[src/rtl/alu_pkg.sv]
// Shared encodings for the EX-stage ALU and its iterative multiply/divide unit.
package alu_pkg;

    typedef enum logic [1:0] {
        ALUOP_ADD   = 2'b00,
        ALUOP_SUB   = 2'b01,
        ALUOP_RTYPE = 2'b10,
        ALUOP_OR    = 2'b11
    } aluop_e;

    localparam logic [5:0] FN_ADD   = 6'b100000;
    localparam logic [5:0] FN_SUB   = 6'b100010;
    localparam logic [5:0] FN_AND   = 6'b100100;
    localparam logic [5:0] FN_OR    = 6'b100101;
    localparam logic [5:0] FN_NOR   = 6'b100111;
    localparam logic [5:0] FN_SLT   = 6'b101010;
    localparam logic [5:0] FN_MULTU = 6'b011001;
    localparam logic [5:0] FN_DIVU  = 6'b011011;
    localparam logic [5:0] FN_MFHI  = 6'b010000;
    localparam logic [5:0] FN_MFLO  = 6'b010010;

    typedef enum logic [3:0] {
        ALU_ADD   = 4'd0,
        ALU_SUB   = 4'd1,
        ALU_AND   = 4'd2,
        ALU_OR    = 4'd3,
        ALU_NOR   = 4'd4,
        ALU_SLT   = 4'd5,
        ALU_MULTU = 4'd6,
        ALU_DIVU  = 4'd7,
        ALU_MFHI  = 4'd8,
        ALU_MFLO  = 4'd9
    } alu_op_e;

    typedef enum logic [1:0] {
        ST_IDLE = 2'd0,
        ST_MUL  = 2'd1,
        ST_DIV  = 2'd2
    } md_state_e;

    typedef enum logic {
        MD_MUL = 1'b0,
        MD_DIV = 1'b1
    } md_op_e;

endpackage

[src/rtl/alu_muldiv_exec_muldiv_iter.sv]
// Iterative unsigned multiply (shift-add) / divide (restoring) unit with HI/LO result registers.
module muldiv_iter
    import alu_pkg::*;
#(
    parameter int W  = 32,
    parameter int CW = $clog2(W + 1)
) (
    input  logic         clk,
    input  logic         reset,
    input  logic         start,
    input  md_op_e       op,
    input  logic [W-1:0] a,
    input  logic [W-1:0] b,
    output logic         busy,
    output logic         done,
    output logic [W-1:0] hi,
    output logic [W-1:0] lo
);

    md_state_e     state_q, state_d;
    logic [CW-1:0] cnt_q, cnt_d;
    logic [W-1:0]  acc_q, acc_d;
    logic [W-1:0]  q_q, q_d;
    logic [W-1:0]  b_q, b_d;
    logic [W-1:0]  hi_q, hi_d;
    logic [W-1:0]  lo_q, lo_d;
    logic          done_q, done_d;

    logic [W:0]    mul_sum_s;
    logic [W-1:0]  mul_acc_s;
    logic [W-1:0]  mul_q_s;
    logic [W:0]    div_sh_s;
    logic          div_ge_s;
    logic [W-1:0]  div_acc_s;
    logic [W-1:0]  div_q_s;

    // One iteration step of each algorithm, plus FSM next-state and result capture.
    always_comb begin
        state_d = state_q;
        cnt_d   = cnt_q;
        acc_d   = acc_q;
        q_d     = q_q;
        b_d     = b_q;
        hi_d    = hi_q;
        lo_d    = lo_q;
        done_d  = 1'b0;

        // {acc,q} holds the partial product; the multiplier bit is consumed from q[0].
        mul_sum_s = {1'b0, acc_q} + (q_q[0] ? {1'b0, b_q} : {(W+1){1'b0}});
        mul_acc_s = mul_sum_s[W:1];
        mul_q_s   = {mul_sum_s[0], q_q[W-1:1]};

        // acc < b invariant keeps the shifted remainder within W+1 bits; b=0 yields all-ones quotient.
        div_sh_s  = {acc_q, q_q[W-1]};
        div_ge_s  = (div_sh_s >= {1'b0, b_q});
        div_acc_s = div_ge_s ? (div_sh_s[W-1:0] - b_q) : div_sh_s[W-1:0];
        div_q_s   = {q_q[W-2:0], div_ge_s};

        case (state_q)
            ST_IDLE: begin
                if (start) begin
                    state_d = (op == MD_DIV) ? ST_DIV : ST_MUL;
                    cnt_d   = CW'(W);
                    acc_d   = {W{1'b0}};
                    q_d     = a;
                    b_d     = b;
                end else begin
                    state_d = ST_IDLE;
                end
            end
            ST_MUL: begin
                acc_d = mul_acc_s;
                q_d   = mul_q_s;
                cnt_d = cnt_q - CW'(1);
                if (cnt_q == CW'(1)) begin
                    hi_d    = mul_acc_s;
                    lo_d    = mul_q_s;
                    done_d  = 1'b1;
                    state_d = ST_IDLE;
                end else begin
                    state_d = ST_MUL;
                end
            end
            ST_DIV: begin
                acc_d = div_acc_s;
                q_d   = div_q_s;
                cnt_d = cnt_q - CW'(1);
                if (cnt_q == CW'(1)) begin
                    hi_d    = div_acc_s;
                    lo_d    = div_q_s;
                    done_d  = 1'b1;
                    state_d = ST_IDLE;
                end else begin
                    state_d = ST_DIV;
                end
            end
            default: begin
                state_d = ST_IDLE;
            end
        endcase
    end

    // State and datapath registers; reset aborts any iteration and clears HI/LO.
    always_ff @(posedge clk) begin
        if (reset) begin
            state_q <= ST_IDLE;
            cnt_q   <= {CW{1'b0}};
            acc_q   <= {W{1'b0}};
            q_q     <= {W{1'b0}};
            b_q     <= {W{1'b0}};
            hi_q    <= {W{1'b0}};
            lo_q    <= {W{1'b0}};
            done_q  <= 1'b0;
        end else begin
            state_q <= state_d;
            cnt_q   <= cnt_d;
            acc_q   <= acc_d;
            q_q     <= q_d;
            b_q     <= b_d;
            hi_q    <= hi_d;
            lo_q    <= lo_d;
            done_q  <= done_d;
        end
    end

    assign busy = (state_q != ST_IDLE);
    assign done = done_q;
    assign hi   = hi_q;
    assign lo   = lo_q;

endmodule

[src/rtl/alu_muldiv_exec.sv]
// EX-stage execute unit: combinational ALU with control decode plus an iterative mul/div unit.
module alu_muldiv_exec
    import alu_pkg::*;
#(
    parameter int W  = 32,
    parameter int CW = $clog2(W + 1)
) (
    input  logic         clk,
    input  logic         reset,
    input  logic [1:0]   ALUop,
    input  logic         ALUSrc,
    input  logic         Issue,
    input  logic [W-1:0] RD1,
    input  logic [W-1:0] RD2,
    input  logic [W-1:0] SE,
    output logic [W-1:0] Out,
    output logic [W-1:0] Out2,
    output logic         Zero,
    output logic         Busy,
    output logic         Done,
    output logic         Stall
);

    alu_op_e      alu_op_s;
    logic [W-1:0] b_s;
    logic [W-1:0] out_s;
    logic         is_md_s;
    logic         is_mv_s;
    logic         start_s;
    logic         busy_s;
    logic         done_s;
    logic [W-1:0] hi_s;
    logic [W-1:0] lo_s;
    md_op_e       md_op_s;

    // ALU control decode from ALUop and the funct field.
    always_comb begin
        alu_op_s = ALU_ADD;
        case (aluop_e'(ALUop))
            ALUOP_ADD: alu_op_s = ALU_ADD;
            ALUOP_SUB: alu_op_s = ALU_SUB;
            ALUOP_OR:  alu_op_s = ALU_OR;
            ALUOP_RTYPE: begin
                case (SE[5:0])
                    FN_ADD:   alu_op_s = ALU_ADD;
                    FN_SUB:   alu_op_s = ALU_SUB;
                    FN_AND:   alu_op_s = ALU_AND;
                    FN_OR:    alu_op_s = ALU_OR;
                    FN_NOR:   alu_op_s = ALU_NOR;
                    FN_SLT:   alu_op_s = ALU_SLT;
                    FN_MULTU: alu_op_s = ALU_MULTU;
                    FN_DIVU:  alu_op_s = ALU_DIVU;
                    FN_MFHI:  alu_op_s = ALU_MFHI;
                    FN_MFLO:  alu_op_s = ALU_MFLO;
                    default:  alu_op_s = ALU_ADD;
                endcase
            end
            default: alu_op_s = ALU_ADD;
        endcase
    end

    assign b_s     = ALUSrc ? SE : RD2;
    assign is_md_s = (alu_op_s == ALU_MULTU) || (alu_op_s == ALU_DIVU);
    assign is_mv_s = (alu_op_s == ALU_MFHI) || (alu_op_s == ALU_MFLO);
    assign md_op_s = (alu_op_s == ALU_DIVU) ? MD_DIV : MD_MUL;
    assign start_s = Issue & is_md_s & ~busy_s;

    // Result mux; mul/div themselves drive zero, moves return HI/LO even while stale.
    always_comb begin
        out_s = {W{1'b0}};
        case (alu_op_s)
            ALU_ADD:   out_s = RD1 + b_s;
            ALU_SUB:   out_s = RD1 - b_s;
            ALU_AND:   out_s = RD1 & b_s;
            ALU_OR:    out_s = RD1 | b_s;
            ALU_NOR:   out_s = ~(RD1 | b_s);
            ALU_SLT:   out_s = ($signed(RD1) < $signed(b_s)) ? {{(W-1){1'b0}}, 1'b1} : {W{1'b0}};
            ALU_MFHI:  out_s = hi_s;
            ALU_MFLO:  out_s = lo_s;
            ALU_MULTU: out_s = {W{1'b0}};
            ALU_DIVU:  out_s = {W{1'b0}};
            default:   out_s = {W{1'b0}};
        endcase
    end

    muldiv_iter #(
        .W  (W),
        .CW (CW)
    ) u_muldiv (
        .clk   (clk),
        .reset (reset),
        .start (start_s),
        .op    (md_op_s),
        .a     (RD1),
        .b     (RD2),
        .busy  (busy_s),
        .done  (done_s),
        .hi    (hi_s),
        .lo    (lo_s)
    );

    assign Out   = out_s;
    assign Out2  = RD2;
    assign Zero  = (out_s == {W{1'b0}});
    assign Busy  = busy_s;
    assign Done  = done_s;
    assign Stall = Issue & busy_s & (is_md_s | is_mv_s);

endmodule

[config.mk]
export PLATFORM = asap7
export DESIGN_NAME = alu_muldiv_exec
export DESIGN_NICKNAME = d
export VERILOG_FILES = /design/src/rtl/alu_pkg.sv /design/src/rtl/alu_muldiv_exec_muldiv_iter.sv /design/src/rtl/alu_muldiv_exec.sv
export SDC_FILE = /design/constraint.sdc
export NUM_CORES = 1
export LEC_CHECK = 0
export BUFFER_PORTS_ARGS = -buffer_cell BUFx2_ASAP7_75t_R
export CAP_MARGIN = 30
export CORE_MARGIN = 1.2
export CORE_UTILIZATION = 50
export CORNER = TC
export DETAILED_ROUTE_END_ITERATION = 10
export PLACE_DENSITY_LB_ADDON = 0.05
export SLEW_MARGIN = 20
export SYNTH_ARGS = -nofsm -noshare
export SYNTH_HDL_FRONTEND = slang
export SYNTH_SLANG_ARGS = --single-unit
[constraint.sdc]
# times in ps, capacitances in fF
create_clock -name clk -period 1860 [get_ports clk]
set_input_delay 0 -clock clk [delete_from_list [all_inputs] [get_ports clk]]
set_output_delay 0 -clock clk [all_outputs]
set_load 2 [all_outputs]
## Yosys cells after proc, flatten, opt, wreduce, memory -nomap -nowiden

Cells that the tools add are included.

- $add $sub $neg: 5
- $lt $le $gt $ge: 2
- Equality and inequality tests: 27
- Mux-type cells: 26
- Bitwise logic cells: 10
- Reductions and logical operators: 16

Operators with widths:

| cell | count |
|---|---|
| $mux W32 | 9 |
| $pmux W32 S8 | 1 |
| $pmux W32 S3 | 2 |
| $pmux W32 S2 | 2 |
| $sub A32 B32 Y32 | 2 |
| $pmux W4 S9 | 1 |
| $add A32 B33 Y33 | 1 |
| $ge A33 B32 Y1 | 1 |
| $add A32 B32 Y32 | 1 |
| $and A32 B32 Y32 | 1 |
| $logic_not A32 Y1 | 1 |
| $lt A32 B32 Y1 | 1 |
| $not A32 Y32 | 1 |
| $or A32 B32 Y32 | 1 |
| $eq A6 B6 Y1 const B | 5 |
| $eq A6 B5 Y1 const B | 4 |
| $eq A4 B3 Y1 const B | 4 |
| $pmux W4 S4 | 1 |
| $pmux W6 S2 | 1 |
| $eq A4 B2 Y1 const B | 2 |
| $eq A4 B4 Y1 const B | 2 |
| $eq A2 B2 Y1 const B | 3 |
| $eq A6 B1 Y1 const B | 1 |
| $mux W2 | 3 |
| 19 further kinds | 35 |

- Register bits: 169
- Output and inout bits: 68
- Logic and storage cells: 94

## Logic depth before layout (Yosys ltp)

Gate-level depths: netlist (run 1).

- Word-level depth: 9
- Mapped depth: 22

## By module

From an unflattened synthesis (run 1), not the netlist that was laid out.

- Cell total of the unflattened synthesis: 2973
- Area, all modules: 339.306 um2

By module, submodules not included:

| module | times used | cells each | area an instance (um2) |
|---|---|---|---|
| muldiv_iter | 1 | 1880 | 220.887 |
| alu_muldiv_exec | 1 | 1093 | 118.419 |

## Least setup slack after synthesis (run 1)

OpenSTA, ideal clock, no wires.

- Path kind: reg-to-reg
- From: reg u_muldiv.q_q[0]
- To: reg u_muldiv.acc_q[28]
- Setup time: 6.8 ps
- Arrival: 857.4 ps
- Path slack: 995.9 ps
- Cell stages (with the launch flop): 23
- Path buffers: 6
- Period minus slack after synthesis: 864.1 ps
- Cell sequence: DFFHQNx1 BUFx2 BUFx2 BUFx2 BUFx2 BUFx2 BUFx2 OR2x2 FAx1 FAx1 OA21x2 OR5x1 OA211x2 AO221x1 AO32x1 OA211x2 OA211x2 OR4x1 OA211x2 OA22x2 XNOR2x1 AO221x1 OA211x2

- Longest elaborated chain between the ends: 3

Ends and longest elaborated chain:

| element | RTL line | text |
|---|---|---|
| start, declared | alu_muldiv_exec_muldiv_iter.sv:23 | `logic [W-1:0] q_q, q_d;` |
| start signal, assigned | alu_muldiv_exec_muldiv_iter.sv:109 | `q_q <= {W{1'b0}};` |
| start signal, assigned | alu_muldiv_exec_muldiv_iter.sv:118 | `q_q <= q_d;` |
| $mux W32 | alu_muldiv_exec_muldiv_iter.sv:49 | `mul_sum_s = {1'b0, acc_q} + (q_q[0] ? {1'b0, b_q} : {(W+1){1'b0}});` |
| $add A32 B33 Y33 | alu_muldiv_exec_muldiv_iter.sv:49 |  |
| $pmux W32 S3 | alu_muldiv_exec_muldiv_iter.sv:59 | `case (state_q)` |
| end signal, assigned | alu_muldiv_exec_muldiv_iter.sv:108 | `acc_q <= {W{1'b0}};` |
| end, declared | alu_muldiv_exec_muldiv_iter.sv:22 | `logic [W-1:0] acc_q, acc_d;` |

Every way passes these cells.
A chain may end at the register's enable or synchronous reset.

## Worst setup path after layout (run 1)

- From: in ALUSrc
- To: out Zero

- Longest elaborated chain between the ends: 5
- Elaborated cells on any way between the ends: 10
- Classes of those cells: add/sub: 2; order compare: 1; mux: 3; bitwise: 3; reduce/logical: 1

Ends and longest elaborated chain:

| element | RTL line | text |
|---|---|---|
| start, declared | alu_muldiv_exec.sv:11 | `input logic ALUSrc,` |
| $mux W32 (*) | alu_muldiv_exec.sv:62 | `assign b_s = ALUSrc ? SE : RD2;` |
| $lt A32 B32 Y1 / $or A32 B32 Y32 (equally long branches) | alu_muldiv_exec.sv:77, alu_muldiv_exec.sv:75, alu_muldiv_exec.sv:76 |  |
| $mux W1 / $not A32 Y32 (equally long branches) | alu_muldiv_exec.sv:77, alu_muldiv_exec.sv:76 |  |
| $pmux W32 S8 (*) | alu_muldiv_exec.sv:71 | `case (alu_op_s)` |
| $logic_not A32 Y1 (*) | alu_muldiv_exec.sv:104 | `assign Zero = (out_s == {W{1'b0}});` |
| end, declared | alu_muldiv_exec.sv:18 | `output logic Zero,` |

Every way passes the cells marked *; elsewhere a longest branch is shown, timed or not.

==> results.yml, run 1 <==
outcome:
  status: "completed"
floorplan:
  die_h_um: 27.0
  ioPinCount: 170
  die-width_um: 27.0
  core_region_area_sq_um: 597
  start_util_pct: 50.8
  num_rows: 90
  dieArea_sq_um: 730
critical_path:
  worstPathMaxFanout: 53
  critPathBufInv: 5
  cp_slowest_stage_delay_ps: 77
  crit_family: "compound AO/OA/AOI/OAI gates"
  crit_chain: "BUFx2 > BUFx3 > INVx4 > AO21x1 > AND2x2 > INVx1 > FAx1 > AO221x1 > OA211x2 > OA211x2 > AO21x1 > AO222x2 > NOR2x1 > XNOR2x2 > AOI221x1 > AND5x1 > AND4x1 > AND5x1 > AND5x2 > BUFx2"
  worst-endpoint-arrival_ps: 781
  critPathLaunchType: "input port"
  cp_slowest_cell: "INVx4"
  worst_ep_required_time_ps: 1860
  worstSetupPathType: "in2out"
  end_kind: "output pin"
power:
  power.density_nw_per_um2: 1220
  p_int_mw: 0.261
  switching_share_pct: 33.1
  totalPowerFinal_mw: 0.390
  power_frac_comb_pct: 36.2
  switching_power_mw: 0.129
  p_seq_share_pct: 28.2
  p_leak_nw: 307
  max-vdd-ir-drop_mv: 0.796
  clkPwrFrac_pct: 35.6
drt:
  drt_pass1_iterations: 4
  ant_nets: 0
  wl_m2_um: 3580
  via_count: 25700
  drt_wl_total_um: 8790
  dr.max_layer_used: "M7"
  wire_per_inst_um: 3.08
  wl_m3_um: 4060
  wl_m4_um: 934
  drt_iter0_markers: 702
  viasPerCell: 8.99
  drc: 0
sta:
  hold_violations: 0
  rsz0062_at_grt: "false"
  slew_headroom_pct: 24.0
  tightestPinTransition_ps: 243
  skew_ps: 7.97
  tns_ps: 0
  post-route-min-period_ps: 781
  slew_viol_final: 0
  fmax_ghz: 1.28
  setup_viol: 0
  period_share_pct: 42.0
placed_design:
  port_buffers: 169
  gp_congestion: 0.642
  dp_hpwl_um: 6490
clocking:
  cts-resized-gates: 0
  cts_sinks: 169
  cts_inserted_buffers: 17
  htreeDepth: 4
  clk_path_buf_depth: 2
  cts_setup_buffers: 0
  clk_pin_slew_ps: 15
  clockRootBuffer: "BUFx8"
  insertion_delay_ps: 82
  cts_tree: "built"
global_route:
  grt_pass1_vias: 21900
  grt_pass1_wl_um: 12900
  track_usage_pct: 13.9
  grt.overflow.total: 0
  grt_start_max_net_pins: 73
cells_and_area:
  fin_nets: 2769
  n_antenna_cell: 0
  syn_to_final_growth_pct: 5.48
  final_common_cell: "BUFx2"
  fill_cells: 3302
  final_layout_size_suffix_gt1_share_pct: 47.1
  register_area_sq_um: 49.3
  multi_input_area_sq_um: 225
  final_cell_mix: "BUFx2, AO21x1, OA211x2"
synthesis:
  synth_top_cell_area_share_pct: 16.3
  syn-num-nets: 2725
  syn_avg_cell_area_sq_um: 0.116
  synth_area_sq_um: 303
  synth_ff_type: "DFFHQNx1"
  synth-seq-area-share_pct: 16.3
  synth.distinct_cells: 51
  synth_area_leaders: "DFFHQNx1, XNOR2x2, OA211x2"
  postSynth.asyncResetShare_pct: 0
  yosysTopAreaCell: "DFFHQNx1"
  synthCells: 2617
  synth-seq-cells: 169
  ys_warn_count: 1
hold_path:
  min_path_type: "in2reg"
run:
  maxCapViolCount: 0
[sequential cells by signal, summed over array words and instances (netlist names)]
signal and cells:
u_muldiv.state_q 2, u_muldiv.b_q 32, u_muldiv.lo 32, u_muldiv.acc_q 32, u_muldiv.done 1, u_muldiv.q_q 32
u_muldiv.hi 32, u_muldiv.cnt_q 6
[cell families (layout without fill, tap and decap cells)]
family	count (synthesis)	after routing	synth area share, %
buffers and inverters	457	514	9.51
xor gates and xnor gates	209	209	11.1
DFF	169	169	16.3
AOI/OAI and AO/OA	894	894	34.8
adders and majority gates	122	122	5.42
and+or+nand+nor	766	766	22.9
[synth_stat cells (14+ instances only)]
library cell,count
AND2x2,192
OA21x2,105
OR3x1,80
XNOR2x2,166
AOI21x1,69
AO21x1,242
AO221x1,77
OR2x2,68
AND3x1,86
AND4x1,28
AOI221x1,18
AO22x1,16
OAI22x1,34
MAJx2,116
NAND2x1,140
OAI21x1,22
INVx1,188
AOI211x1,49
DFFHQNx1,169
OR4x1,15
OA211x2,214
XOR2x2,35
AO32x1,17
BUFx2,241
NOR2x1,126
BUFx3,14
[final cells by class]
| class | instances | share of cell area [%] |
|---|---|---|
| Tap cell | 180 | 1.64 |
| Clock buffer | 21 | 2.13 |
| Multi-Input combinational cell | 1991 | 70.4 |
| Timing Repair Buffer | 289 | 6.99 |
| Inverter | 193 | 2.70 |
| Sequential cell | 169 | 15.4 |
| Clock inverter | 11 | 0.725 |
[metrics by stage]
stage	cell area, sq um	hold slack (ps)	setup WS, ps	instances	utilization, %
floorplan	303	16.7	996	2617	-
global placement	302	39.1	1101	2722	50.7
detailed placement	304	39.2	1101	2726	50.9
CTS	320	0.470	1085	2854	53.6
global route	320	1.64	1066	2854	53.6
finish	320	3.75	1079	2854	53.6
[final timing paths]
| path | start | cells past startpoint | slack [ps] | endpoint |
|---|---|---|---|---|
| setup / recovery | ALUSrc | 20 | 1079 | Zero |
| hold / removal | RD2[22] | 4 | 4 | u_muldiv.b_q[22] |
| setup reg to reg | u_muldiv.q_q[0] | 16 | 1087 | u_muldiv.acc_q[28] |
| hold reg to reg | u_muldiv.lo[29] | 1 | 58 | u_muldiv.lo[29] |
[what timing repair did]
item,in CTS,in global routing
hold buffers,96,0
hold endpoints to repair,69,0
endpoints found under the setup margin,0,0
[tightest hold or removal path: stages]
cell and delay [ps]:
BUFx2 16, BUFx2 27, BUFx2 24, OA211x2 30
[routing by layer]
| metal | track usage (%) | up-vias |
|---|---|---|
| M1 | - | 9368 |
| M2 | 35.7 | 14400 |
| M3 | 26.6 | 1739 |
| M4 | 2.56 | 181 |
| M5 | 2.54 | 4 |
| M6 | 0 | 2 |
| M7 | 0.0839 | - |
[power groups by stage]
| stage | Sequential, mW | Combinational (mW) | Clock, mW |
|---|---|---|---|
| floorplan | 0.113 | 0.118 | 0 |
| finish | 0.110 | 0.141 | 0.139 |
| CTS | 0.110 | 0.141 | 0.140 |
| detailed placement | 0.113 | 0.138 | 0 |
| global placement | 0.113 | 0.137 | 0 |
| global route | 0.110 | 0.147 | 0.143 |
Note: power is estimated with default switching activity, not from simulation.
==> run 2, diff against run 1 <==
==> constraint.sdc (replaced) <==
# times in ps, capacitances in fF
create_clock -name clk -period 710 [get_ports clk]
set_input_delay 0 -clock clk [delete_from_list [all_inputs] [get_ports clk]]
set_output_delay 0 -clock clk [all_outputs]
set_load 2 [all_outputs]
==> results.yml, run 2 (same netlist as run 1, synthesis figures left out) <==
critical_path:
  worst-endpoint-arrival_ps: 738
  reg2reg_slack_ps: 48
  worst_ep_required_time_ps: 786
  end_kind: "flop"
  worstSetupPathType: "reg2reg"
  critPathLaunchType: "flop"
  worstPathMaxFanout: 5
clocking:
  insertion_delay_ps: 85
  htreeDepth: 4
  cts_setup_buffers: 0
  cts_inserted_buffers: 17
  clk_pin_slew_ps: 17
  cts-resized-gates: 0
  cts_tree: "built"
  clockRootBuffer: "BUFx8"
  clk_path_buf_depth: 2
  cts_sinks: 169
placed_design:
  port_buffers: 169
  placed_cells: 2736
  gp_congestion: 0.636
  dp_hpwl_um: 6480
power:
  power.density_nw_per_um2: 3180
  totalPowerFinal_mw: 1.01
  max-vdd-ir-drop_mv: 2.23
  p_leak_nw: 306
sta:
  fmax_ghz: 1.51
  skew_ps: 10.9
  tightestPinTransition_ps: 255
  rsz0062_at_grt: "false"
  setup_viol: 0
  period_share_pct: 93.3
  hold_violations: 0
  slew_headroom_pct: 20.3
  slew_viol_final: 0
  post-route-min-period_ps: 662
floorplan:
  dieArea_sq_um: 730
  die-width_um: 27.0
  start_util_pct: 50.8
  core_region_area_sq_um: 597
  ioPinCount: 170
  die_h_um: 27.0
  num_rows: 90
drt:
  wire_per_inst_um: 3.04
  viasPerCell: 8.98
  via_count: 25600
  drc: 0
  drt_wl_total_um: 8680
  drt_pass1_iterations: 7
  ant_nets: 0
  drt_iter0_markers: 753
global_route:
  grt_pass1_wl_um: 12600
  grt_pass1_vias: 21800
  grt_start_max_net_pins: 77
  grt.overflow.total: 0
  track_usage_pct: 13.6
cells_and_area:
  final_cells: 2854
  final_common_cell: "BUFx2"
  syn_to_final_growth_pct: 5.05
  fin_nets: 2770
  final_layout_size_suffix_gt1_share_pct: 47.1
  n_antenna_cell: 0
  multi_input_area_sq_um: 225
  final_cell_mix: "BUFx2, AO21x1, OA211x2"
  fill_cells: 3259
  register_area_sq_um: 49.3
hold_path:
  min_path_type: "in2reg"
outcome:
  status: "completed"
run:
  maxCapViolCount: 0
run 2: worst paths after layout:
kind | start | endpoint | depth (start not counted)
hold / removal | RD2[8] | u_muldiv.b_q[8] | 4
setup / recovery | u_muldiv.b_q[0] | u_muldiv.acc_q[28] | 16
hold reg to reg | u_muldiv.lo[29] | u_muldiv.lo[29] | 1
setup reg to reg | u_muldiv.b_q[0] | u_muldiv.acc_q[28] | 16
run 2: layout make-up:
cell class	count	area share, %
Clock inverter	7	0.371
Timing Repair Buffer	290	6.87
Clock buffer	24	2.24
Tap cell	180	1.65
Multi-Input combinational cell	1991	70.7
Sequential cell	169	15.5
Inverter	193	2.71
run 2: where the power goes:
part	internal (mW)	switching [mW]
Combinational	0.179	0.190
Sequential	0.285	0.00281
Clock	0.220	0.134
Total	0.685	0.327
run 2: layer usage:
| metal | track usage [%] | wire length [um] |
|---|---|---|
| M7 | 0 | 0 |
| M6 | 0.160 | 14 |
| M5 | 2.87 | 247 |
| M4 | 3.05 | 921 |
| M3 | 25.6 | 3950 |
| M2 | 34.8 | 3540 |
run 2: per-stage QoR:
step	utilization (%)	instance area, sq um	setup WS [ps]	setup TNS, ps	hold slack [ps]
after floorplan	-	304	-44.0	-156	16.7
after global placement	50.9	304	55.5	0	40.0
after detailed placement	50.9	304	51.3	0	40.1
after CTS	53.3	318	45.5	0	0.354
after global routing	53.3	318	35.2	0	0.416
final	53.3	318	47.9	0	2.23
run 2: worst max-delay path, stage by stage, from the launching register on:
cell and delay (ps):
DFFHQNx1 66, OR3x1 45, FAx1 42, FAx1 44, OA21x2 32, OR5x1 45
OA211x2 38, AO221x1 33, AO32x1 33, OA211x2 39, OA211x2 37, OR4x1 37
OA211x2 42, OA22x2 32, XNOR2x1 23, AO221x1 30, OA211x2 36
run 2: timing repair:
| item | in CTS | in global routing |
|---|---|---|
| hold buffers | 86 | 1 |
| hold endpoints to repair | 46 | 1 |
| setup endpoints to repair | 0 | 0 |
==> run 3, diff against run 2 <==
--- a/config.mk
+++ b/config.mk
@@ -12,6 +12,7 @@
 export CORNER = TC
 export DETAILED_ROUTE_END_ITERATION = 10
 export PLACE_DENSITY_LB_ADDON = 0.05
+export RECOVER_POWER = 100
 export SLEW_MARGIN = 20
 export SYNTH_ARGS = -nofsm -noshare
 export SYNTH_HDL_FRONTEND = slang
==> results.yml, run 3 (same netlist as run 1, synthesis figures left out) <==
outcome:
  status: "completed"
power:
  switching_power_mw: 0.326
  power_frac_comb_pct: 36.5
  p_leak_nw: 306
  max-vdd-ir-drop_mv: 2.23
  power.density_nw_per_um2: 3180
  p_seq_share_pct: 28.5
  switching_share_pct: 32.3
  clkPwrFrac_pct: 35.0
  p_int_mw: 0.684
  totalPowerFinal_mw: 1.01
floorplan:
  ioPinCount: 170
  die-width_um: 27.0
  die_h_um: 27.0
  start_util_pct: 50.8
  num_rows: 90
  core_region_area_sq_um: 597
  dieArea_sq_um: 730
critical_path:
  crit_start: "ALUSrc"
  worstSetupPathType: "in2out"
  worst_ep_required_time_ps: 710
  r2r-start: "u_muldiv.b_q[0]"
  worst-endpoint-arrival_ps: 670
  end_kind: "output pin"
  worstPathMaxFanout: 47
  critPathLaunchType: "input port"
clocking:
  clockRootBuffer: "BUFx8"
  cts_sinks: 169
  clk_path_buf_depth: 2
  htreeDepth: 4
  cts_setup_buffers: 0
  clk_pin_slew_ps: 15
  cts_inserted_buffers: 17
  cts_tree: "built"
  insertion_delay_ps: 85
cells_and_area:
  fill_cells: 3261
  final_cell_mix: "BUFx2, AO21x1, OA211x2"
  syn_to_final_growth_pct: 4.95
  multi_input_area_sq_um: 225
  n_antenna_cell: 0
  utilization_pct: 53.3
  final_common_cell: "BUFx2"
  register_area_sq_um: 49.3
  fin_nets: 2770
  final_layout_size_suffix_gt1_share_pct: 46.9
drt:
  drt_iter0_markers: 754
  drt_pass1_iterations: 4
  via_count: 25600
  ant_nets: 0
  drc: 0
  wire_per_inst_um: 3.04
  viasPerCell: 8.96
  drt_wl_total_um: 8680
sta:
  period_share_pct: 94.4
  post-route-min-period_ps: 670
  slew_headroom_pct: 20.4
  slew_viol_final: 0
  fmax_ghz: 1.49
  tns_ps: 0
  tightestPinTransition_ps: 255
  hold_violations: 0
  rsz0062_at_grt: "false"
  skew_ps: 10.9
  setup_viol: 0
hold_path:
  min_path_type: "in2reg"
  min_from: "RD2[8]"
placed_design:
  port_buffers: 169
  dp_hpwl_um: 6480
  gp_congestion: 0.636
global_route:
  track_usage_pct: 13.6
  grt.overflow.total: 0
  grt_pass1_wl_um: 12600
  grt_pass1_vias: 21800
  grt_start_max_net_pins: 77
run:
  maxCapViolCount: 0
## run 3: layer usage
metal / share of wire [%] / wire length (um) / vias to the layer above / global-route usage [%]
M1: - / - / 9369 / -
M2: 41 / 3560 / 14300 / 34.8
M3: 46 / 3960 / 1701 / 25.6
M4: 10 / 900 / 189 / 3.05
M5: 2.8 / 245 / 4 / 2.87
M6: 0.16 / 14 / 0 / 0.160
M7: 0 / 0 / - / 0
## run 3: critical path, stage by stage
cell	delay, ps
BUFx2	27
BUFx2	76
NAND2x1	57
OAI21x1	45
XNOR2x1	44
AND4x1	38
AO221x2	39
AO221x1	44
AO31x2	31
XNOR2x2	37
AOI22x1	19
AND5x1	45
AND4x1	32
AND5x1	47
AND5x2	41
BUFx2	22
## run 3: path summary, 6_finish.rpt
kind	endpoint	slack, ps	cells past startpoint
max	Zero	40	16
min	u_muldiv.b_q[8]	3	4
max reg2reg	u_muldiv.hi[25]	46	17
min reg2reg	u_muldiv.lo[29]	58	1
## run 3: stage by stage
stage	setup WS, ps	area, sq um	hold slack [ps]	instances
floorplan	-44.0	304	16.7	2617
global placement	55.5	304	40.0	2736
detailed placement	51.3	304	40.1	2736
CTS	45.5	318	0.354	2853
global route	19.1	318	0.416	2854
finish	39.9	318	2.51	2854
## run 3: power groups by stage
stage / clock network (mW) / registers, mW / logic (mW)
after CTS: 0.356 / 0.289 / 0.369
final: 0.354 / 0.288 / 0.369
after global placement: 0 / 0.297 / 0.360
after global routing: 0.365 / 0.288 / 0.383
after floorplan: 0 / 0.295 / 0.309
after detailed placement: 0 / 0.297 / 0.362
## run 3: area by class of cell
type | instances | area share (%)
Tap cell | 180 | 1.65
Inverter | 193 | 2.70
Clock buffer | 24 | 2.24
Multi-Input combinational cell | 1991 | 70.7
Timing Repair Buffer | 290 | 6.83
Clock inverter | 7 | 0.371
Sequential cell | 169 | 15.5
## run 3: repair_timing
action / in CTS / in global routing
hold buffers: 86 / 1
gates resized for setup: 0 / 0
endpoints found under the hold margin: 46 / 1
